<file path="config.mk">
export PLATFORM = asap7
export DESIGN_NAME = bp_hist_predictor
export DESIGN_NICKNAME = d
export VERILOG_FILES = /design/src/rtl/bp_pkg.sv /design/src/rtl/bp_sat_ctr.sv /design/src/rtl/bp_hist_predictor.sv
export SDC_FILE = /design/constraint.sdc
export NUM_CORES = 1
export LEC_CHECK = 0
export BUFFER_PORTS_ARGS = -buffer_cell BUFx3_ASAP7_75t_R
export CORE_MARGIN = 1
export CORE_UTILIZATION = 55
export CORNER = BC
export CTS_BUF_LIST = BUFx16f_ASAP7_75t_R
export DETAILED_ROUTE_END_ITERATION = 8
export GPL_TIMING_DRIVEN = 0
export PLACE_DENSITY = 0.73
export SLEW_MARGIN = 20
export SYNTH_ARGS = -nofsm -noshare
export SYNTH_HDL_FRONTEND = slang
export SYNTH_HIERARCHICAL = 1
export SYNTH_MINIMUM_KEEP_SIZE = 0
export SYNTH_SLANG_ARGS = --single-unit
</file>
<file path="constraint.sdc">
# times in ps, capacitances in fF
create_clock -name clk -period 1950 [get_ports clk]
set_input_delay 487.5 -clock clk [delete_from_list [all_inputs] [get_ports clk]]
set_output_delay 487.5 -clock clk [all_outputs]
set_load 2 [all_outputs]
</file>
<file path="src/rtl/bp_pkg.sv">
// Shared types and helpers for the two-level branch history predictor.
package bp_pkg;

    // Width of the accepted-update and mispredict statistic counters.
    localparam int STAT_W = 32;

    // Predictor life cycle: table sweep after reset, then live.
    typedef enum logic {
        BP_INIT  = 1'b0,
        BP_READY = 1'b1
    } bp_state_e;

    // Weakly-not-taken counter value: 2^(ctr_bits-1) - 1.
    function automatic int unsigned bp_cinit(input int unsigned ctr_bits);
        return (32'd1 << (ctr_bits - 32'd1)) - 32'd1;
    endfunction

endpackage

</file>
<file path="src/rtl/bp_sat_ctr.sv">
// Combinational saturating up/down step for one prediction counter.
module bp_sat_ctr #(
    parameter int CTR_BITS = 2
) (
    input  logic [CTR_BITS-1:0] value_i,
    input  logic                dir_i,    // 1 = count towards taken
    output logic [CTR_BITS-1:0] next_o
);

    // Step one position in the requested direction, holding at either end.
    always_comb begin
        next_o = value_i;
        if (dir_i) begin
            if (value_i != '1) next_o = value_i + 1'b1;
        end else begin
            if (value_i != '0) next_o = value_i - 1'b1;
        end
    end

endmodule

</file>
<file path="src/rtl/bp_hist_predictor.sv">
// Two-level branch direction predictor: counter table indexed by
// {pc slice, history}. History is per-PC (GLOBAL_HIST=0) or one shared
// register (GLOBAL_HIST=1). After reset the tables are swept clean before
// the predictor reports ready. Optional statistics are built only when
// the macro BP_STATS_EN is defined; otherwise the stat ports read zero.
module bp_hist_predictor
    import bp_pkg::*;
#(
    parameter int PC_BITS     = 5,
    parameter int HIST_BITS   = 3,
    parameter int CTR_BITS    = 2,
    parameter int GLOBAL_HIST = 0
) (
    input  logic               clk,
    input  logic               rstn,
    input  logic [PC_BITS-1:0] lookup_pc,
    output logic               predict,
    output logic               ready,
    input  logic               upd_we,
    input  logic [PC_BITS-1:0] upd_pc,
    input  logic               upd_taken,
    input  logic               upd_mispred,
    output logic [STAT_W-1:0]  stat_updates,
    output logic [STAT_W-1:0]  stat_mispreds
);

    localparam int IW   = PC_BITS + HIST_BITS;
    localparam int NCTR = 1 << IW;
    localparam int NPC  = 1 << PC_BITS;
    localparam logic [CTR_BITS-1:0] CINIT = CTR_BITS'(bp_cinit(CTR_BITS));

    bp_state_e            state_q, state_d;
    logic [IW-1:0]        sweep_q, sweep_d;
    logic [CTR_BITS-1:0]  ctr_q [NCTR];

    logic [HIST_BITS-1:0] lk_hist;
    logic [HIST_BITS-1:0] upd_hist;
    logic [HIST_BITS:0]   hist_ext;
    logic [HIST_BITS-1:0] hist_shift;
    logic [IW-1:0]        lk_idx;
    logic [IW-1:0]        upd_idx;
    logic [CTR_BITS-1:0]  ctr_next;
    logic                 in_init;
    logic                 accept;

    assign in_init    = (state_q == BP_INIT);
    assign ready      = (state_q == BP_READY);
    assign accept     = ready & upd_we;
    assign hist_ext   = {upd_hist, upd_taken};
    assign hist_shift = hist_ext[HIST_BITS-1:0];
    assign lk_idx     = {lookup_pc, lk_hist};
    assign upd_idx    = {upd_pc, upd_hist};
    // No bypass: a lookup racing an update sees the pre-update counter.
    assign predict    = ready & ctr_q[lk_idx][CTR_BITS-1];

    // Sweep every counter once after reset, then go live.
    always_comb begin
        state_d = state_q;
        sweep_d = sweep_q;
        if (in_init) begin
            sweep_d = sweep_q + 1'b1;
            if (sweep_q == '1) state_d = BP_READY;
        end
    end

    // Control state with asynchronous active-low reset.
    always_ff @(posedge clk or negedge rstn) begin
        if (!rstn) begin
            state_q <= BP_INIT;
            sweep_q <= '0;
        end else begin
            state_q <= state_d;
            sweep_q <= sweep_d;
        end
    end

    bp_sat_ctr #(.CTR_BITS(CTR_BITS)) u_sat_ctr (
        .value_i (ctr_q[upd_idx]),
        .dir_i   (upd_taken),
        .next_o  (ctr_next)
    );

    // Counter table: sweep write during INIT, training write once live.
    always_ff @(posedge clk) begin
        if (in_init) begin
            ctr_q[sweep_q] <= CINIT;
        end else if (upd_we) begin
            ctr_q[upd_idx] <= ctr_next;
        end
    end

    generate
        if (GLOBAL_HIST != 0) begin : g_global
            logic [HIST_BITS-1:0] ghr_q, ghr_d;

            assign lk_hist  = ghr_q;
            assign upd_hist = ghr_q;

            // Shared history shifts on every accepted update.
            always_comb begin
                ghr_d = ghr_q;
                if (in_init)     ghr_d = '0;
                else if (upd_we) ghr_d = hist_shift;
            end

            // Global history register.
            always_ff @(posedge clk or negedge rstn) begin
                if (!rstn) ghr_q <= '0;
                else       ghr_q <= ghr_d;
            end
        end else begin : g_local
            logic [HIST_BITS-1:0] hist_q [NPC];

            assign lk_hist  = hist_q[lookup_pc];
            assign upd_hist = hist_q[upd_pc];

            // Per-PC history: cleared by the first NPC sweep steps, then trained.
            always_ff @(posedge clk) begin
                if (in_init) begin
                    if (sweep_q[IW-1:PC_BITS] == '0)
                        hist_q[sweep_q[PC_BITS-1:0]] <= '0;
                end else if (upd_we) begin
                    hist_q[upd_pc] <= hist_shift;
                end
            end
        end
    endgenerate

`ifdef BP_STATS_EN
    logic [STAT_W-1:0] upd_cnt_q, upd_cnt_d;
    logic [STAT_W-1:0] mis_cnt_q, mis_cnt_d;

    // Saturating event counters for accepted updates and mispredicts.
    always_comb begin
        upd_cnt_d = upd_cnt_q;
        mis_cnt_d = mis_cnt_q;
        if (accept) begin
            if (upd_cnt_q != '1)                upd_cnt_d = upd_cnt_q + 1'b1;
            if (upd_mispred && mis_cnt_q != '1) mis_cnt_d = mis_cnt_q + 1'b1;
        end
    end

    // Statistic registers, cleared only by reset.
    always_ff @(posedge clk or negedge rstn) begin
        if (!rstn) begin
            upd_cnt_q <= '0;
            mis_cnt_q <= '0;
        end else begin
            upd_cnt_q <= upd_cnt_d;
            mis_cnt_q <= mis_cnt_d;
        end
    end

    assign stat_updates  = upd_cnt_q;
    assign stat_mispreds = mis_cnt_q;
`else
    logic unused_stats;
    assign unused_stats  = accept ^ upd_mispred;
    assign stat_updates  = '0;
    assign stat_mispreds = '0;
`endif

endmodule

</file>
<file path="asap7_excerpts/config.mk">
# Some lines of asap7/config.mk
# The design's config.mk overrides what is set with ?=.
export DONT_USE_CELLS          = *x1p*_ASAP7* *xp*_ASAP7*
export DONT_USE_CELLS          += SDF* ICG*
export PLACE_DENSITY ?= 0.60
export MIN_ROUTING_LAYER       ?= M2
export MIN_CLK_ROUTING_LAYER   ?= M4
export MAX_ROUTING_LAYER       ?= M7
</file>
<file path="asap7_excerpts/tech.lef">
# Some lines of asap7/lef/asap7_tech_1x_201209.lef
LAYER M1
  TYPE ROUTING ;
  DIRECTION VERTICAL ;
  PITCH 0.036 ;
  WIDTH 0.018 ;
END M1
LAYER M2
  TYPE ROUTING ;
  DIRECTION HORIZONTAL ;
  WIDTH 0.018 ;
  PITCH 0.045 0.036 ;
END M2
LAYER M3
  TYPE ROUTING ;
  DIRECTION VERTICAL ;
  PITCH 0.036 ;
  WIDTH 0.018 ;
END M3
LAYER M4
  TYPE ROUTING ;
  DIRECTION HORIZONTAL ;
  PITCH 0.048 ;
  WIDTH 0.024 ;
END M4
LAYER M5
  TYPE ROUTING ;
  DIRECTION VERTICAL ;
  PITCH 0.048 ;
  WIDTH 0.024 ;
END M5
LAYER M6
  TYPE ROUTING ;
  DIRECTION HORIZONTAL ;
  PITCH 0.064 ;
  WIDTH 0.032 ;
END M6
LAYER M7
  TYPE ROUTING ;
  DIRECTION VERTICAL ;
  PITCH 0.064 ;
  WIDTH 0.032 ;
  TYPE ROUTING ;
  DIRECTION VERTICAL ;
END M7
# Some lines of asap7/lef/asap7sc7p5t_28_R_1x_220121a.lef
SITE asap7sc7p5t
  CLASS CORE ;
  SIZE 0.054 BY 0.270 ;
END asap7sc7p5t
</file>
<file path="asap7_excerpts/setRC.tcl">
# Some lines of asap7/setRC.tcl
# Resistance in kohm and capacitance in fF, per um of wire. Final timing uses extracted values instead.
set_layer_rc -layer M2 -resistance 4.62311E-02 -capacitance 1.84542E-01
set_layer_rc -layer M3 -resistance 3.63251E-02 -capacitance 1.53955E-01
set_layer_rc -layer M4 -resistance 2.03083E-02 -capacitance 1.89434E-01
set_layer_rc -layer M5 -resistance 1.93005E-02 -capacitance 1.71593E-01
set_layer_rc -layer M6 -resistance 1.18619E-02 -capacitance 1.76146E-01
set_layer_rc -layer M7 -resistance 1.25311E-02 -capacitance 1.47030E-01
set_wire_rc -signal -resistance 3.23151E-02 -capacitance 1.73323E-01
set_wire_rc -clock -resistance 5.13971E-02 -capacitance 1.44549E-01
</file>
<file path="asap7_excerpts/cells.lib">
/* Parts of the Liberty data used for synthesis and timing (excerpt, values as in the source).
   Cells: for some kinds of gate, the type with the most total area after synthesis of run 1. Some
   cells of the worst setup path after layout of run 1 are included. Delay tables are given for some
   arcs of that path. Further tables are examples, with their first few index points only. All files
   have the units and conditions of the first. Other cells, attributes and tables are omitted. */
/* asap7/lib/NLDM/asap7sc7p5t_INVBUF_RVT_FF_nldm_220122.lib.gz */
library (asap7sc7p5t_INVBUF_RVT_FF_nldm_211120) {
  delay_model : table_lookup;
  capacitive_load_unit (1,ff);
  leakage_power_unit : "1pW";
  time_unit : "1ps";
  voltage_unit : "1V";
  nom_temperature : 0;
  nom_voltage : 0.77;
  operating_conditions (PVT_0P77V_0C) {
    process : 1;
    temperature : 0;
    voltage : 0.77;
  }
  lu_table_template (delay_template_7x7_x1) {
    variable_1 : input_net_transition;
    variable_2 : total_output_net_capacitance;
  }
  cell (BUFx3_ASAP7_75t_R) {
    area : 0.08748;
    pin (Y) {
      direction : output;
      function : "A";
      timing () {
        related_pin : "A";
        timing_sense : positive_unate;
        timing_type : combinational;
        cell_fall (delay_template_7x7_x1) {
          index_1 ("5, 10, 20, 40, 80, 160, 320");
          index_2 ("1.44, 2.88, 5.76, 11.52, 23.04, 46.08, 92.16");
          values ( \
            "12.1753, 13.7857, 16.5021, 21.2998, 30.376, 48.2728, 83.9723", \
            "13.7892, 15.4008, 18.1104, 22.91, 31.9999, 49.9048, 85.5989", \
            "16.8735, 18.4813, 21.196, 26.0084, 35.091, 52.977, 88.6855", \
            "21.4569, 23.1935, 26.0286, 30.9357, 40.0614, 57.9568, 93.6266", \
            "27.9178, 29.7985, 32.795, 37.8172, 47.0131, 64.9496, 100.498", \
            "36.7644, 38.8452, 42.1467, 47.4446, 56.6964, 74.5096, 110.114", \
            "49.6091, 51.953, 55.6697, 61.3955, 71.0156, 88.8578, 124.479" \
          );
        }
      }
    }
    pin (A) {
      direction : input;
      capacitance : 0.693513;
      rise_capacitance : 0.693366;
      fall_capacitance : 0.693513;
    }
  }
  cell (INVx1_ASAP7_75t_R) {
    area : 0.04374;
    pin (Y) {
      direction : output;
      function : "!A";
      timing () {
        related_pin : "A";
        timing_sense : negative_unate;
        timing_type : combinational;
        cell_fall (delay_template_7x7_x1) {
          index_1 ("5, 10, 20, 40, 80, 160, 320");
          index_2 ("0.72, 1.44, 2.88, 5.76, 11.52, 23.04, 46.08");
          values ( \
            "4.69356, 6.37879, 9.72935, 16.3992, 29.7051, 56.2699, 109.458", \
            "5.91043, 7.93671, 11.3697, 17.9746, 31.2557, 57.8164, 110.967", \
            "7.4414, 10.1602, 14.3589, 21.2492, 34.4354, 61.0358, 114.182", \
            "9.35102, 13.0167, 18.6943, 27.2499, 40.9069, 67.4718, 120.526", \
            "11.6061, 16.525, 24.021, 35.6269, 53.035, 80.1167, 133.667", \
            "14.0438, 20.6049, 30.6629, 45.8437, 69.4384, 104.651, 159.314", \
            "15.9662, 24.7547, 38.2493, 58.9832, 90.5531, 137.12, 207.424" \
          );
        }
      }
    }
    pin (A) {
      direction : input;
      capacitance : 0.683716;
      rise_capacitance : 0.683678;
      fall_capacitance : 0.683716;
    }
  }
}
/* asap7/lib/NLDM/asap7sc7p5t_OA_RVT_FF_nldm_211120.lib.gz */
library (asap7sc7p5t_OA_RVT_FF_nldm_211120) {
  power_lut_template (power_template_7x7_x1) {
    variable_1 : input_transition_time;
    variable_2 : total_output_net_capacitance;
  }
  cell (OA211x2_ASAP7_75t_R) {
    area : 0.11664;
    leakage_power () {
      value : 109.87;
    }
    pin (Y) {
      direction : output;
      function : "(A1 * B * C) + (A2 * B * C)";
      internal_power () {
        related_pin : "C";
        when : "(!A1 * A2 * B)";
        rise_power (power_template_7x7_x1) {
          index_1 ("5, 10, 20");
          index_2 ("1.44, 2.88");
          values ( \
            "0.241871, 0.248194", \
            "0.239628, 0.245737", \
            "0.236844, 0.242005" \
          );
        }
      }
    }
    pin (A1) {
      direction : input;
      capacitance : 0.541166;
      rise_capacitance : 0.536639;
      fall_capacitance : 0.541166;
    }
    pin (A2) {
      direction : input;
      capacitance : 0.570419;
      rise_capacitance : 0.570067;
      fall_capacitance : 0.570419;
    }
    pin (B) {
      direction : input;
      capacitance : 0.437017;
      rise_capacitance : 0.437017;
      fall_capacitance : 0.430291;
    }
    pin (C) {
      direction : input;
      capacitance : 0.447261;
      rise_capacitance : 0.447261;
      fall_capacitance : 0.439142;
    }
  }
}
/* asap7/lib/NLDM/asap7sc7p5t_SIMPLE_RVT_FF_nldm_211120.lib.gz */
library (asap7sc7p5t_SIMPLE_RVT_FF_nldm_250407) {
  cell (NAND2x1_ASAP7_75t_R) {
    area : 0.08748;
    cell_leakage_power : 73.0228;
    leakage_power () {
      value : 73.0228;
    }
    pin (Y) {
      direction : output;
      function : "(!A) + (!B)";
    }
    pin (A) {
      direction : input;
      capacitance : 1.07898;
      rise_capacitance : 1.07898;
      fall_capacitance : 1.04531;
    }
    pin (B) {
      direction : input;
      capacitance : 1.08055;
      rise_capacitance : 1.07894;
      fall_capacitance : 1.08055;
    }
  }
  cell (NOR2x1_ASAP7_75t_R) {
    area : 0.08748;
    cell_leakage_power : 45.8729;
    leakage_power () {
      value : 45.8729;
    }
    pin (Y) {
      direction : output;
      function : "(!A * !B)";
    }
    pin (A) {
      direction : input;
      capacitance : 1.08944;
      rise_capacitance : 1.05275;
      fall_capacitance : 1.08944;
    }
    pin (B) {
      direction : input;
      capacitance : 1.10419;
      rise_capacitance : 1.10419;
      fall_capacitance : 1.10223;
    }
  }
  cell (OR3x1_ASAP7_75t_R) {
    area : 0.08748;
    cell_leakage_power : 72.8067;
    leakage_power () {
      value : 72.8067;
    }
    pin (Y) {
      direction : output;
      function : "(A) + (B) + (C)";
    }
    pin (A) {
      direction : input;
      capacitance : 0.653695;
      rise_capacitance : 0.653695;
      fall_capacitance : 0.652467;
    }
    pin (B) {
      direction : input;
      capacitance : 0.613187;
      rise_capacitance : 0.60146;
      fall_capacitance : 0.613187;
    }
    pin (C) {
      direction : input;
      capacitance : 0.646268;
      rise_capacitance : 0.633163;
      fall_capacitance : 0.646268;
    }
  }
}
/* asap7/lib/NLDM/asap7sc7p5t_SEQ_RVT_FF_nldm_220123.lib */
library (asap7sc7p5t_SEQ_RVT_FF_nldm_220123) {
  power_lut_template (passive_power_template_7x1) {
    variable_1 : input_transition_time;
  }
  cell (DFFHQNx1_ASAP7_75t_R) {
    area : 0.2916;
    leakage_power () {
      value : 150.698;
    }
    pin (QN) {
      direction : output;
      function : "IQN";
    }
    pin (CLK) {
      direction : input;
      capacitance : 0.52201;
      rise_capacitance : 0.517449;
      fall_capacitance : 0.52201;
      internal_power () {
        when : "(!D * !QN)";
        fall_power (passive_power_template_7x1) {
          index_1 ("5, 10, 20");
          values ( \
            "0.729938, 0.724046, 0.718802" \
          );
        }
      }
    }
    pin (D) {
      direction : input;
      capacitance : 0.62135;
      rise_capacitance : 0.62135;
      fall_capacitance : 0.619256;
    }
    ff (IQN,IQNN) {
      clocked_on : "CLK";
      next_state : "!D";
    }
  }
}
</file>
### Word level (Yosys, flattened, before mapping)

Memory sizes are Yosys's and may differ from the RTL's.
Cells that the tools add are included.

| operators by class | value |
|---|---|
| muxes and demuxes | 18 |
| $add $sub $neg | 3 |
| reduce and logical (&&, ||, !) cells | 4 |
| bitwise logic cells | 1 |
| equal/unequal tests | 2 |

Operators by type and width:

| cell | count |
|---|---|
| $mux W1 | 11 |
| $add A8 B1 Y8 const B | 1 |
| $eq A8 B8 Y1 const B | 1 |
| $mux W2 | 4 |
| $mux W8 | 1 |
| $mux W5 | 1 |
| $logic_not A3 Y1 | 1 |
| $mux W3 | 1 |
| $reduce_or A3 Y1 | 1 |
| $add A2 B1 Y2 const B | 1 |
| $ne A2 B2 Y1 const B | 1 |
| $reduce_bool A2 Y1 | 1 |
| $reduce_or A2 Y1 | 1 |
| $sub A2 B1 Y2 const B | 1 |
| $and A1 B1 Y1 | 1 |

| storage, ports and cells | value |
|---|---|
| RAM bits | 608 |
| flip-flop bits (word level) | 9 |
| logic and storage cells | 32 |
| memories kept | 2 |
| output and inout bits | 66 |

Memories:

| name | depth | bits a word | rd ports | clocked after Yosys merged registers in | wr ports | RTL line | source |
|---|---|---|---|---|---|---|---|
| ctr_q | 256 | 2 | 2 | 0 | 1 | bp_hist_predictor.sv:34 | `logic [CTR_BITS-1:0] ctr_q [NCTR];` |
| g_local.hist_q | 32 | 3 | 2 | 0 | 1 | bp_hist_predictor.sv:112 | `logic [HIST_BITS-1:0] hist_q [NPC];` |

### Longest topological paths before layout

Gate-level depths: netlist of run 1.
An unclocked memory read counts as a cell.

| logic depth | value |
|---|---|
| depth in word-level cells | 6 |
| mapped depth | 25 |

### Modules after synthesis

The synthesis of run 1 kept the hierarchy.

By module, submodules not included:

| module | cells an instance | seq. area each (um2) | times used | area each (um2) |
|---|---|---|---|---|
| bp_hist_predictor | 4426 | 180.705 | 1 | 520.069 |
| bp_sat_ctr | 3 | 0.000 | 1 | 0.321 |

### Worst setup path before layout of run 1

Ideal clock, no wire load.

| path | value |
|---|---|
| kind | input to output |
| from | input lookup_pc[1] |
| to | output predict |
| slack | 636.6 ps |
| arrival | 825.9 ps |
| stages on the path | 16 |
| required time | 1462.5 ps |
| path through | BUFx3 -> BUFx3 -> BUFx4f -> NAND2x1 -> OA211x2 -> OR4x1 -> AOI221x1 -> BUFx3 -> NOR2x1 -> BUFx2 -> OA211x2 -> AO21x1 -> OR4x1 -> AND5x1 -> OR5x1 -> AO221x1 |

| on the way | value |
|---|---|
| longest elaborated chain between the ends | 3 |

Ends and longest elaborated chain:

| element | RTL line | source |
|---|---|---|
| start: declaration | bp_hist_predictor.sv:16 | `input logic [PC_BITS-1:0] lookup_pc,` |
| $mem_v2 Z32 W3 | -- |  |
| $mem_v2 Z256 W2 * | -- |  |
| $and A1 B1 Y1 * | bp_hist_predictor.sv:54 | `assign predict = ready & ctr_q[lk_idx][CTR_BITS-1];` |
| end: declaration | bp_hist_predictor.sv:17 | `output logic predict,` |

Every way passes the cells marked *; elsewhere a longest branch is shown, timed or not.

### Worst setup path after layout of run 1

| path | value |
|---|---|
| from | input lookup_pc[2] |
| to | output predict |

The elaborated chain is that of the path after synthesis.

### Cells and area after synthesis of run 1, for the excerpt's cell types

Instances and area:

| library cell | count | total area (um2) |
|---|---|---|
| DFFHQNx1 | 608 | 177.293 |
| OA211x2 | 447 | 52.138 |
| OR3x1 | 571 | 49.951 |
| NAND2x1 | 480 | 41.990 |
| NOR2x1 | 398 | 34.817 |
| INVx1 | 450 | 19.683 |
| BUFx3 | 37 | 3.237 |
| other types (35) | 1438 | 141.280 |
| all cells | 4429 | 520.389 |

### Worst setup path after layout of run 1, arc by arc

With extracted wires. A load is pins plus wire; the timer also models wire resistance, so a delay can differ from the table's value at that load.

| launch | value |
|---|---|
| kind | input to output |
| input arrival | 487.5 ps |

Arc by arc:

| library cell | pins | edge in and out | wire delay to the input (ps) | slew at the input (ps) | fanout | load (fF) | arc delay (ps) | arrival at the output (ps) |
|---|---|---|---|---|---|---|---|---|
| BUFx3 | A to Y | rise to rise | 0.1 | 0.3 | 4 | 5.51 | 13.2 | 500.8 |
| INVx1 | A to Y | rise to fall | 3.1 | 18.0 | 6 | 4.48 | 17.2 | 521.1 |
| BUFx2 | A to Y | fall to fall | 0.7 | 26.6 | 10 | 12.20 | 31.9 | 553.7 |
| OA211x2 | B to Y | fall to fall | 1.8 | 36.8 | 1 | 0.74 | 34.7 | 590.2 |
| OR3x1 | B to Y | fall to fall | 0.1 | 9.3 | 1 | 1.07 | 21.3 | 611.6 |
| AO33x2 | B3 to Y | fall to fall | 0.2 | 11.3 | 3 | 3.61 | 35.3 | 647.1 |
| NOR2x1 | B to Y | fall to rise | 1.1 | 17.8 | 9 | 9.04 | 31.3 | 679.5 |
| NOR2x2 | A to Y | rise to fall | 0.6 | 57.9 | 9 | 14.70 | 35.7 | 715.8 |
| BUFx3 | A to Y | fall to fall | 4.3 | 55.9 | 10 | 14.90 | 35.1 | 755.2 |
| BUFx2 | A to Y | fall to fall | 2.3 | 31.7 | 10 | 13.80 | 34.7 | 792.3 |
| OA211x2 | B to Y | fall to fall | 0.3 | 41.2 | 1 | 0.69 | 36.1 | 828.7 |
| OR5x1 | C to Y | fall to fall | 0.1 | 9.3 | 1 | 3.42 | 40.1 | 868.8 |
| AO31x2 | A1 to Y | fall to fall | 1.0 | 27.2 | 1 | 2.03 | 17.8 | 887.6 |
| OR5x1 | A to Y | fall to fall | 0.5 | 8.9 | 1 | 1.91 | 30.3 | 918.4 |
| AO221x1 | B1 to Y | fall to fall | 0.4 | 18.3 | 1 | 2.62 | 28.3 | 947.1 |
| BUFx3 | A to Y | fall to fall | 0.6 | 18.8 | 1 | 2.26 | 17.3 | 965.0 |

| end of the path | value |
|---|---|
| arrival | 965.3 ps |
| required time | 1462.5 ps |
| slack | 497.2 ps |

==> metrics.md, run 1 <==
| Metric | Value |
|---|---|
| Max Slew Vio Count | `0` |
| PD cells | `1816 mW/mm2` |
| Worst VDD drop | `1148 uV` |
| CP Max Fanout | `10` |
| CTS Root Cell | `BUFx16f` |
| Setup TNS | `0 ps` |
| CTS tree | `built` |
| Clock sink total | `617` |
| Final ANT Viol Nets | `0` |
| First-pass GRT wire length | `26,610 um` |
| XOR/XNOR share of the synthesized area | `0.2157%` |
| Routability congestion estimate | `0.7215` |
| Post-CTS Resized | `0` |
| Core area | `937.5 um2` |
| Setup repair bufs after CTS | `0` |
| Adder-cell area share of the yosys netlist | `0.05043%` |
| CP max stage delay | `40 ps` |
| Dominant synthesized flop cell | `DFFHQNx1` |
| Post-DP HPWL | `13,940 um` |
| Skew-Pair Late Insertion Delay | `68 ps` |
| Share of post-route cells with drive strength above 1 | `30.02%` |
| Yosys warns | `33` |
| Net Sw Frac | `27.31%` |
| Input/output buffers | `11` |
| Max_cap viols | `0` |
| # rows | `113` |
| CP cell instances | `BUFx3 > INVx1 > BUFx2 > OA211x2 > OR3x1 > AO33x2 > NOR2x1 > NOR2x2 > BUFx3 > BUFx2 > OA211x2 > OR5x1 > AO31x2 > OR5x1 > AO221x1 > BUFx3` |
| Lkg Pwr | `0.3925 uW` |
| WP data required | `1463 ps` |
| Final net count | `4,563` |
| Crit-path slowest cell | `OR5x1` |
| Status | `finished clean` |
| Hold Vio Cnt, Final | `0` |
| Pint | `721.7 uW` |
| DRC violations left | `0` |
| Setup crit start kind | `primary input` |
| Area taken by multi-input logic gates | `284.1 um2` |
| Largest family of logic cells by synthesized area | `simple AND/OR/NAND/NOR gates` |
| Antenna Cells | `0` |
| Vias | `46,200` |
| Critical path class | `primary input to output port` |
| Seq/Total Area, Yosys | `34.72%` |
| Finished Cell Area | `546.9 um2` |
| Detail Route M4 WL | `4335 um` |
| CP dominant cell by count | `BUFx3` |
| Wirelength per Cell | `4.170 um` |
| NetSw | `271.3 uW` |
| Worst setup EP type | `output port` |
| Mapped Cells | `4,429` |
| Worst endpoint data arrival time | `965 ps` |
| Clock network power share | `37.5%` |
| Max Freq | `0.6883 GHz` |
| Drt total wl | `20,250 um` |
| Max H-tree Level | `2` |
| Final clock skew | `9.651 ps` |
| DIE AREA | `0.001073 mm2` |
| Die X-Extent | `32.76 um` |
| Die height | `32.76 um` |
| FFs w/ async S/R, synth | `1.459%` |
| Fillers | `5,324` |
| Placed inst area | `532.7 um2` |
| Vias per cell | `9.514` |
| Period utilisation layout | `74.50%` |
| Syn-to-layout area delta | `5.091%` |
| Hold Path Class | `flop to flop` |
| #FFs+latches synth | `617` |
| Synthesized area per cell | `0.1175 um2` |
| Sequential cell area | `180.7 um2` |
| Clk buf depth | `3` |
| M2 wire length | `5799 um` |
| Library cells used by synthesis | `42` |
| Pre-Repair DR Iteration Count | `6` |
| Hold buffer count at cts | `0` |
| M3 WL post-DR | `8604 um` |
| Vias in the first global route | `37,210` |
| Unrepaired setup endpoints after global routing | `no` |
| Initial Util | `55.51%` |
| IO Count | `81` |
| GRT Util Overall | `21.68%` |
| CTS clock-pin slew for the worst setup and hold paths | `17 ps` |
| Combinational Power Share | `14.9%` |
| Relative slew slack | `62.03%` |
| Seq pwr share | `47.6%` |
| Post-synthesis compound-gate area fraction | `25.71%` |
| Largest net degree at the start of global routing | `25` |
| Total grt overflow | `0` |
| Post-layout minimum cycle time | `1453 ps` |
| Measured slew at the worst slew-check pin | `121.5 ps` |
| Syn Std Cell Area | `520.4 um2` |
| CTS Buf Count | `35` |
| Starting DRC count in detailed routing | `1,587` |
| Setup violators final | `0` |
| Simple-gate area share of the yosys netlist | `28.63%` |
[synthesized netlist by cell type, types with 40 or more instances]
library cell | count | area, um2
BUFx2 | 409 | 29.82
INVx1 | 450 | 19.68
NOR2x1 | 398 | 34.82
DFFHQNx1 | 608 | 177.3
OA211x2 | 447 | 52.14
OR4x1 | 40 | 4.082
OR3x1 | 571 | 49.95
OR5x1 | 54 | 6.299
AO21x1 | 172 | 15.05
OAI21x1 | 266 | 31.03
NAND2x1 | 480 | 41.99
OA21x2 | 293 | 29.90
AND2x2 | 57 | 4.986
[registers in the layout, indices dropped and copies added, names as in the netlist]
signal	count
g_local.hist_q	96
ready	1
ctr_q	512
sweep_q	8
[power groups by stage]
stage,Sequential [uW],Combinational [uW],Clock [uW]
floorplan,490,106,0
global placement,490,139,0
detailed placement,490,139,0
CTS,474,139,368
global route,473,145,381
finish,473,148,372
[cells in the final DEF (no fill, tap or decap), types with 6 or more instances in the layout]
master	instances
BUFx2	409
BUFx6f	8
INVx2	11
TIEHIx1	9
OR2x2	19
DFFHQNx1	608
AO221x1	7
OAI21x1	266
AND4x1	8
DFFASRHQNx1	9
INVx1	457
OA211x2	447
BUFx16f	39
NOR2x1	398
OR4x1	40
OR3x1	571
TIELOx1	64
AND5x1	6
BUFx3	48
NAND2x1	480
AO21x1	172
OR5x1	54
OA21x2	293
AND3x1	35
AO33x2	13
AND2x2	57
[kinds of logic (layout without fill, tap and decap cells)]
family | after synthesis | count (layout)
buffers and inverters | 913 | 986
AND/OR/NAND/NOR | 1672 | 1672
AO/OA/AOI/OAI | 1216 | 1216
adder cells (fa/ha/maj) | 2 | 2
other | 2 | 73
flip-flops | 617 | 617
XOR/XNOR | 7 | 7
[layout make-up]
type	count	share of cell area [%]
multi-input combinational	2897	51.95
clock inverter	23	0.3039
inverter	451	3.610
tie	73	0.5839
timing repair buffer	11	0.1760
tap	283	1.509
sequential	617	33.04
buffer	462	6.534
clock buffer	39	2.287
[critical path, delay by kind of cell]
family	cells	cell delay [ps]
and+or+nand+nor	5	159
AOI/OAI and AO/OA	5	152
buffers and inverters	6	149
[metrics by stage]
stage	hold slack [ps]	utilization (%)	worst slack, ps	std cells	power (uW)
final	35.02	58.34	497.2	4856	993.4
after global routing	35.56	58.34	502.5	4856	998.6
after CTS	35.17	58.34	520.4	4856	980.9
after detailed placement	34.90	56.83	521.6	4794	628.8
after global placement	34.62	56.83	518.4	4794	628.7
after floorplan	34.02	-	636.6	4500	596.1
[metal layers]
layer  share of wire (%)  track usage [%]
M7                  0.29           0.4348
M6                   1.2            1.036
M5                   6.0            7.757
M4                    21            13.66
M3                    42            39.28
M2                    29            45.87
[final timing paths]
check / from / endpoint / slack (ps) / cells past startpoint
setup / recovery: lookup_pc[2] / predict / 497 / 16
min in group asynchronous: rstn / sweep_q[0]$_DFFE_PN0N_ / 414 / 1
max in group asynchronous: rstn / sweep_q[4]$_DFFE_PN0N_ / 1519 / 1
setup reg to reg: g_local.hist_q[11][1]$_DFFE_PP_ / ctr_q[4][0]$_DFFE_PP_ / 1345 / 21
hold / removal: ctr_q[44][1]$_DFFE_PP_ / ctr_q[44][1]$_DFFE_PP_ / 35 / 1
hold reg to reg: ctr_q[44][1]$_DFFE_PP_ / ctr_q[44][1]$_DFFE_PP_ / 35 / 1
(Power assumes the default switching activity.)
==> run 2: changes to the inputs <==
--- a/config.mk
+++ b/config.mk
@@ -12,7 +12,7 @@
 export CTS_BUF_LIST = BUFx16f_ASAP7_75t_R
 export DETAILED_ROUTE_END_ITERATION = 8
 export GPL_TIMING_DRIVEN = 0
-export PLACE_DENSITY = 0.73
+export PLACE_DENSITY = 0.75
 export SLEW_MARGIN = 20
 export SYNTH_ARGS = -nofsm -noshare
 export SYNTH_HDL_FRONTEND = slang
==> constraint.sdc (replaced) <==
# times in ps, capacitances in fF
create_clock -name clk -period 1320 [get_ports clk]
set_input_delay 330 -clock clk [delete_from_list [all_inputs] [get_ports clk]]
set_output_delay 330 -clock clk [all_outputs]
set_load 2 [all_outputs]
==> run 2 against run 1 <==
Effect of this change:
- critical path depth unchanged
- sequential cell count unchanged
- first-iteration DRC count about the same
- clock power increased by 43%
- non-clock buffer count unchanged
- final cell count about the same
- sequential share of layout area increased by 0.055 points
- largest power group unchanged
==> metrics.md, run 2 (synthesis gave the netlist of run 1 again) <==
| Metric | Value |
|---|---|
| Largest Register | `ctr_q` |
| Placed insts | `4,794 (unchanged)` |
| Clk buf depth | `3 (unchanged)` |
| Drt total wl | `19,920 um (-1.6%)` |
| Sequential cell area | `180.7 um2 (unchanged)` |
| Clock sink total | `617 (unchanged)` |
| Fin util | `58.24% (-0.096 points)` |
| Final clock skew | `10.81 ps (+1.162 ps)` |
| Wirelength per Cell | `4.105 um (-1.6%)` |
| R2r worst-path depth | `21 (unchanged)` |
| Vias per cell | `9.465 (-0.51%)` |
| CP top delay family | `compound AO/OA/AOI/OAI gates` |
| Vias in the first global route | `37,180 (-0.081%)` |
| Largest regs | `ctr_q x512, g_local.hist_q x96, sweep_q x8` |
| Input/output buffers | `11 (unchanged)` |
| Setup crit start kind | `primary input` |
| RR Endpoint | `ctr_q[6][0]$_DFFE_PP_` |
| Status | `finished clean` |
| Hold Vio Cnt, Final | `0 (unchanged)` |
| CTS tree | `built` |
| Hold Path Class | `flop to flop` |
| WP buf/inv | `5 (-1)` |
| GRT Util Overall | `21.29% (-0.39 points)` |
| M2 wire length | `5702 um (-1.7%)` |
| Largest net degree at the start of global routing | `24 (-4.0%)` |
| Syn-to-layout area delta | `4.917%` |
| Worst VDD drop | `1215 uV (+5.8%)` |
| Setup ws final | `177.1 ps (-320.1 ps)` |
| Setup repair bufs after CTS | `0 (unchanged)` |
| Max_cap viols | `0 (unchanged)` |
| Non-Filler Instances | `4,853 (-0.062%)` |
| Starting DRC count in detailed routing | `1,586 (-0.063%)` |
| Commonest non-fill, non-tap cells in the layout | `DFFHQNx1, OR3x1, NAND2x1` |
| Unrepaired setup endpoints after global routing | `no` |
| M3 WL post-DR | `8489 um (-1.3%)` |
| Hold buffer count at cts | `0 (unchanged)` |
| Share of post-route cells with drive strength above 1 | `30.00% (about the same)` |
| DIE AREA | `0.001073 mm2 (unchanged)` |
| WP data required | `990 ps (-472 ps)` |
| CTS clock-pin slew for the worst setup and hold paths | `13 ps (-5 ps)` |
| Post-CTS Resized | `0 (unchanged)` |
| CP max stage delay | `46 ps (+6 ps)` |
| Die height | `32.76 um (unchanged)` |
| CP Max Fanout | `10 (unchanged)` |
| Crit-path slowest cell | `BUFx2` |
| RR Startpoint | `g_local.hist_q[10][1]$_DFFE_PP_` |
| Worst setup EP type | `output port` |
| IO Count | `81 (unchanged)` |
| Die X-Extent | `32.76 um (unchanged)` |
| Area taken by multi-input logic gates | `284.1 um2 (unchanged)` |
| Relative slew slack | `66.23% (+4.2 points)` |
| Max FFs per register | `512 (unchanged)` |
| Antenna Cells | `0 (unchanged)` |
| Core area | `937.5 um2 (unchanged)` |
| Lkg Pwr | `0.3918 uW (-0.18%)` |
| Worst endpoint data arrival time | `813 ps (-152 ps)` |
| Hold EP | `ctr_q[242][1]$_DFFE_PP_` |
| Fillers | `5,117 (-3.9%)` |
| First-pass GRT wire length | `26,230 um (-1.4%)` |
| # rows | `113 (unchanged)` |
| CTS Root Cell | `BUFx16f` |
| Power Total | `1447 uW (+46%)` |
| Setup violators final | `0 (unchanged)` |
| Post-layout minimum cycle time | `1143 ps` |
| Vias | `45,940 (-0.57%)` |
| Measured slew at the worst slew-check pin | `108.1 ps (-13.43 ps)` |
| Max Slew Vio Count | `0 (unchanged)` |
| Detail Route M4 WL | `4245 um (-2.1%)` |
| Most common cell after layout, fill and taps aside | `DFFHQNx1` |
| CTS Buf Count | `36 (+2.9%)` |
| CP cell instances | `BUFx3 > INVx1 > OA211x2 > OR3x1 > AO33x2 > AOI221x1 > BUFx3 > NOR2x1 > BUFx2 > OA211x2 > OR4x1 > OA22x2 > AND5x1 > OR5x1 > AO221x1 > BUFx3` |
| Skew-Pair Late Insertion Delay | `69 ps (about the same)` |
| PD cells | `2650 mW/mm2 (+46%)` |
| Initial Util | `55.51% (unchanged)` |
| Period utilisation layout | `86.58%` |
| Setup slack on the worst flop-to-flop path | `721 ps (-624 ps)` |
| Routability congestion estimate | `0.7268 (+0.73%)` |
| DRC violations left | `0 (unchanged)` |
| Post-DP HPWL | `13,740 um (-1.4%)` |
| Final ANT Viol Nets | `0 (unchanged)` |
| Max Freq | `0.8750 GHz` |
| Hold_sp | `ctr_q[242][1]$_DFFE_PP_` |
| Hold Path Stages | `1 (unchanged)` |
| CP dominant cell by count | `BUFx3` |
| Setup TNS | `0 ps (unchanged)` |
| Pre-CTS setup slack | `207.6 ps (-314.0 ps)` |
| Pre-Repair DR Iteration Count | `5 (-1)` |
| Critical path class | `primary input to output port` |
| Total grt overflow | `0 (unchanged)` |
| Final net count | `4,564 (+0.022%)` |
| Max H-tree Level | `2 (unchanged)` |
==> run 2: cell types whose count changed in the layout (fill, tap and decap cells not counted) <==
cell | previous run | this run
INVx8 | 0 | 1
INVx5 | 3 | 2
INVx2 | 11 | 13
INVx4 | 0 | 1
INVx3 | 2 | 0
INVx1 | 457 | 456
CKINVDCx8 | 1 | 0
BUFx16f | 39 | 37
==> run 2: routing by layer <==
layer	vias up	part of all wire [%]	GRT usage, %
M1	15180	-	-
M2	23770	29	44.66
M3	5690	43	38.80
M4	1102	21	13.32
M5	175	5.9	7.556
M6	26	1.3	1.381
M7	-	0.26	0.4400
==> run 2: area by class of cell <==
cell class	instances	share of cell area [%]
Buffer	462	6.545
Inverter	451	3.616
Tie cell	73	0.5848
Clock inverter	22	0.2564
Clock buffer	37	2.174
Tap cell	283	1.511
Timing Repair Buffer	11	0.1762
Sequential cell	617	33.10
Multi-Input combinational cell	2897	52.04
==> run 2: worst register-to-register path, stage by stage (launching register included) <==
cell	delay [ps]
DFFHQNx1	49
NAND2x1	15
OA211x2	20
OR3x1	12
AO33x2	23
BUFx3	19
OR2x2	17
BUFx3	19
NOR2x1	33
BUFx2	45
BUFx2	36
OA211x2	40
OR5x1	31
AO21x1	19
AND4x1	18
OR4x1	33
MAJx2	24
OR2x2	19
BUFx2	29
BUFx2	39
OR3x1	36
OA21x2	13
==> run 2: worst max path at each step <==
| stage | startpoint | endpoint | slack [ps] | depth (start not counted) |
|---|---|---|---|---|
| floorplan | lookup_pc[1] | predict | 322 | 16 |
| global placement | lookup_pc[0] | predict | 204 | 16 |
| detailed placement | lookup_pc[0] | predict | 208 | 16 |
| CTS | lookup_pc[0] | predict | 206 | 16 |
| global route | lookup_pc[2] | predict | 190 | 16 |
| finish | lookup_pc[0] | predict | 177 | 16 |
==> run 2: per-stage QoR <==
stage	hold slack (ps)	area, um2
2_1_floorplan	34.02	523.5
6_report	34.93	546.0
3_3_place_gp	34.69	532.7
5_1_grt	35.85	546.0
4_1_cts	35.17	546.0
3_5_place_dp	34.91	532.7
==> run 2: where the power goes <==
part | leakage, uW | internal, uW | total (uW) | switching [uW]
Combinational | 0.288 | 91.4 | 217 | 125
Sequential | 0.0908 | 699 | 699 | 0
Clock | 0.0129 | 262 | 531 | 270
Total | 0.392 | 1050 | 1450 | 395
==> run 3: changes to the inputs <==
--- a/config.mk
+++ b/config.mk
@@ -7,12 +7,13 @@
 export LEC_CHECK = 0
 export BUFFER_PORTS_ARGS = -buffer_cell BUFx3_ASAP7_75t_R
 export CORE_MARGIN = 1
-export CORE_UTILIZATION = 55
+export CORE_UTILIZATION = 57
 export CORNER = BC
 export CTS_BUF_LIST = BUFx16f_ASAP7_75t_R
 export DETAILED_ROUTE_END_ITERATION = 8
 export GPL_TIMING_DRIVEN = 0
-export PLACE_DENSITY = 0.75
+export PLACE_DENSITY = 0.78
+export REMOVE_ABC_BUFFERS = 1
 export SLEW_MARGIN = 20
 export SYNTH_ARGS = -nofsm -noshare
 export SYNTH_HDL_FRONTEND = slang
==> run 3 against run 2 <==
Effect of this change:
- combinational power decreased by 12%
- worst setup slack got worse by 170 ps
- first-iteration DRC count decreased by 27%
- highest routed layer is now M5
- critical path depth decreased by 2
- worst hold slack about the same
- final area decreased by 3.0%
- routed wire length decreased by 39%
- non-clock buffer count decreased by 407
- critical endpoint unchanged
- die area decreased by 3.3%
- clock skew decreased by 0.90 ps
- critical path type unchanged
- sequential share of layout area increased by 1.0 points
==> metrics.md, run 3 (synthesis gave the netlist of run 1 again) <==
| Metric | Value |
|---|---|
| CP Max Fanout | `28 (+18)` |
| Total grt overflow | `0 (unchanged)` |
| Worst endpoint data arrival time | `982 ps (+169 ps)` |
| WP buf/inv | `3 (-2)` |
| Hold Path Stages | `1 (unchanged)` |
| Skew-Pair Late Insertion Delay | `66 ps (-4 ps)` |
| CP cell instances | `BUFx3 > INVx1 > OA211x2 > OR3x1 > AO33x2 > AOI221x1 > NOR2x2 > OA211x2 > OR4x1 > OR3x1 > AND5x1 > OR5x1 > AO221x1 > BUFx3` |
| Final net count | `4,155 (-9.0%)` |
| Pre-CTS setup slack | `-11.98 ps (-219.5 ps)` |
| RR Startpoint | `g_local.hist_q[2][1]$_DFFE_PP_` |
| Max Slew Vio Count | `0 (unchanged)` |
| Commonest non-fill, non-tap cells in the layout | `DFFHQNx1, OR3x1, NAND2x1` |
| Clock sink total | `617 (unchanged)` |
| Antenna Cells | `0 (unchanged)` |
| Status | `finished clean` |
| Post-DP HPWL | `7644 um (-44%)` |
| CTS tree | `built` |
| Input/output buffers | `15 (+4)` |
| Drt total wl | `12,220 um (-39%)` |
| Largest regs | `ctr_q x512, g_local.hist_q x96, sweep_q x8` |
| CTS clock-pin slew for the worst setup and hold paths | `15 ps (+3 ps)` |
| IO Count | `81 (unchanged)` |
| Setup ws final | `8.166 ps (-168.9 ps)` |
| Pre-Repair DR Iteration Count | `6 (+1)` |
| Measured slew at the worst slew-check pin | `218.2 ps (+110.2 ps)` |
| Period utilisation layout | `99.38% (+13 points)` |
| Setup slack on the worst flop-to-flop path | `515 ps (-205 ps)` |
| Placed insts | `4,382 (-8.6%)` |
| Setup violators final | `0 (unchanged)` |
| CP max stage delay | `89 ps (+43 ps)` |
| Setup repair bufs after CTS | `0 (unchanged)` |
| First-pass GRT wire length | `18,140 um (-31%)` |
| Share of post-route cells with drive strength above 1 | `23.92% (-6.1 points)` |
| Syn-to-layout area delta | `1.779%` |
| Largest Register | `ctr_q` |
| Non-Filler Instances | `4,442 (-8.5%)` |
| Vias | `38,460 (-16%)` |
| Placed inst area | `514.5 um2 (-3.4%)` |
| Clk buf depth | `3 (unchanged)` |
| Final clock skew | `9.916 ps (-0.8976 ps)` |
| Starting DRC count in detailed routing | `1,156 (-27%)` |
| Wirelength per Cell | `2.751 um (-33%)` |
| Worst setup EP type | `output port` |
| Critical path depth | `14 (-2)` |
| WP data required | `990 ps (about the same)` |
| RR Endpoint | `ctr_q[16][0]$_DFFE_PP_` |
| Critical path startpoint | `lookup_pc[0]` |
| Vias in the first global route | `33,190 (-11%)` |
| R2r worst-path depth | `18 (-14%)` |
| Core area | `904.7 um2 (-3.5%)` |
| PD cells | `2753 mW/mm2 (+3.9%)` |
| Max FFs per register | `512 (unchanged)` |
| Relative slew slack | `31.81% (-34 points)` |
| Most common cell after layout, fill and taps aside | `DFFHQNx1` |
| Die X-Extent | `32.22 um (-1.7%)` |
| Lkg Pwr | `0.3836 uW (-2.1%)` |
| CTS Buf Count | `34 (-5.6%)` |
| Max Freq | `0.7623 GHz (-13%)` |
| Hold WS | `34.91 ps (-0.02280 ps)` |
| Largest net degree at the start of global routing | `93 (+290%)` |
| Routability congestion estimate | `0.5756 (-21%)` |
| GRT Util Overall | `13.65% (-7.6 points)` |
| Finished Cell Area | `529.6 um2 (-3.0%)` |
| Max H-tree Level | `2 (unchanged)` |
| Vias per cell | `8.658 (-8.5%)` |
| # rows | `111 (-1.8%)` |
| Post-layout minimum cycle time | `1312 ps (+168.9 ps)` |
| Max_cap viols | `0 (unchanged)` |
| CP top delay family | `compound AO/OA/AOI/OAI gates` |
| Final ANT Viol Nets | `0 (unchanged)` |
| Unrepaired setup endpoints after global routing | `no` |
| Initial Util | `57.52% (+2.0 points)` |
| Crit-path slowest cell | `INVx1` |
| Hold Path Class | `flop to flop` |
| Setup crit start kind | `primary input` |
| Worst VDD drop | `1521 uV (+25%)` |
| DIE AREA | `0.001038 mm2 (-3.3%)` |
| CTS Root Cell | `BUFx16f` |
| Die height | `32.22 um (-1.7%)` |
| Critical path class | `primary input to output port` |
| DRC violations left | `0 (unchanged)` |
| Hold Vio Cnt, Final | `0 (unchanged)` |
| Critical path destination | `predict` |
-- run 3: cell count changes in the layout (fill, tap and decap cells not counted), sizes merged --
cell     delta
INV         -5
CKINVDC     +1
BUF       -402
-- run 3: worst min-delay path by stage --
stage | startpoint | slack, ps | endpoint
2_1_floorplan | ctr_q[146][1]$_DFFE_PP_ | 34 | ctr_q[146][1]$_DFFE_PP_
3_3_place_gp | ctr_q[28][1]$_DFFE_PP_ | 35 | ctr_q[28][1]$_DFFE_PP_
3_5_place_dp | ctr_q[116][1]$_DFFE_PP_ | 35 | ctr_q[116][1]$_DFFE_PP_
4_1_cts | ctr_q[176][1]$_DFFE_PP_ | 35 | ctr_q[176][1]$_DFFE_PP_
5_1_grt | ctr_q[80][1]$_DFFE_PP_ | 35 | ctr_q[80][1]$_DFFE_PP_
6_report | ctr_q[196][1]$_DFFE_PP_ | 35 | ctr_q[196][1]$_DFFE_PP_
-- run 3: layout make-up --
cell class	count	area, um2
Tie cell	73	3.193
Timing Repair Buffer	66	17.18
Multi-Input combinational cell	2897	285.6
Fill cell	4576	375.0
Tap cell	278	8.106
Clock inverter	18	1.633
Clock buffer	42	13.47
Sequential cell	617	180.7
Inverter	451	19.74
-- run 3: power by group --
group,internal [uW],switching (uW)
registers,699,0
logic,91.1,101
clock network,297,270
-- run 3: repair_timing --
| action | in CTS | in global routing |
|---|---|---|
| setup endpoints to repair | 1 | 0 |
| resized for setup | 1 | 0 |
| hold buffers | 0 | 0 |
-- run 3: layer usage --
| metal | track usage (%) | up-vias | routed length (um) |
|---|---|---|---|
| M1 | - | 14360 | - |
| M2 | 32.06 | 21320 | 4301 |
| M3 | 29.07 | 2585 | 6148 |
| M4 | 2.822 | 196 | 1503 |
| M5 | 2.057 | 0 | 266 |
| M6 | 0 | 0 | 0 |
| M7 | 0 | - | 0 |
-- run 3: worst reg2reg max path: cells and delay by family (launching register included) --
kind	cells	stage delay [ps]
buffers and inverters	2	50
DFF	1	47
AOI/OAI and AO/OA	6	241
and+or+nand+nor	9	431
adders and majority gates	1	26
-- run 3: per-stage QoR --
stage	total power (uW)	util [%]	setup TNS (ps)
after floorplan	908.1	-	-455661
after global placement	971.7	54.96	-769107
after detailed placement	911.1	56.87	-11.98
after CTS	1455	58.55	0
after global routing	1479	58.55	0
final	1458	58.55	0
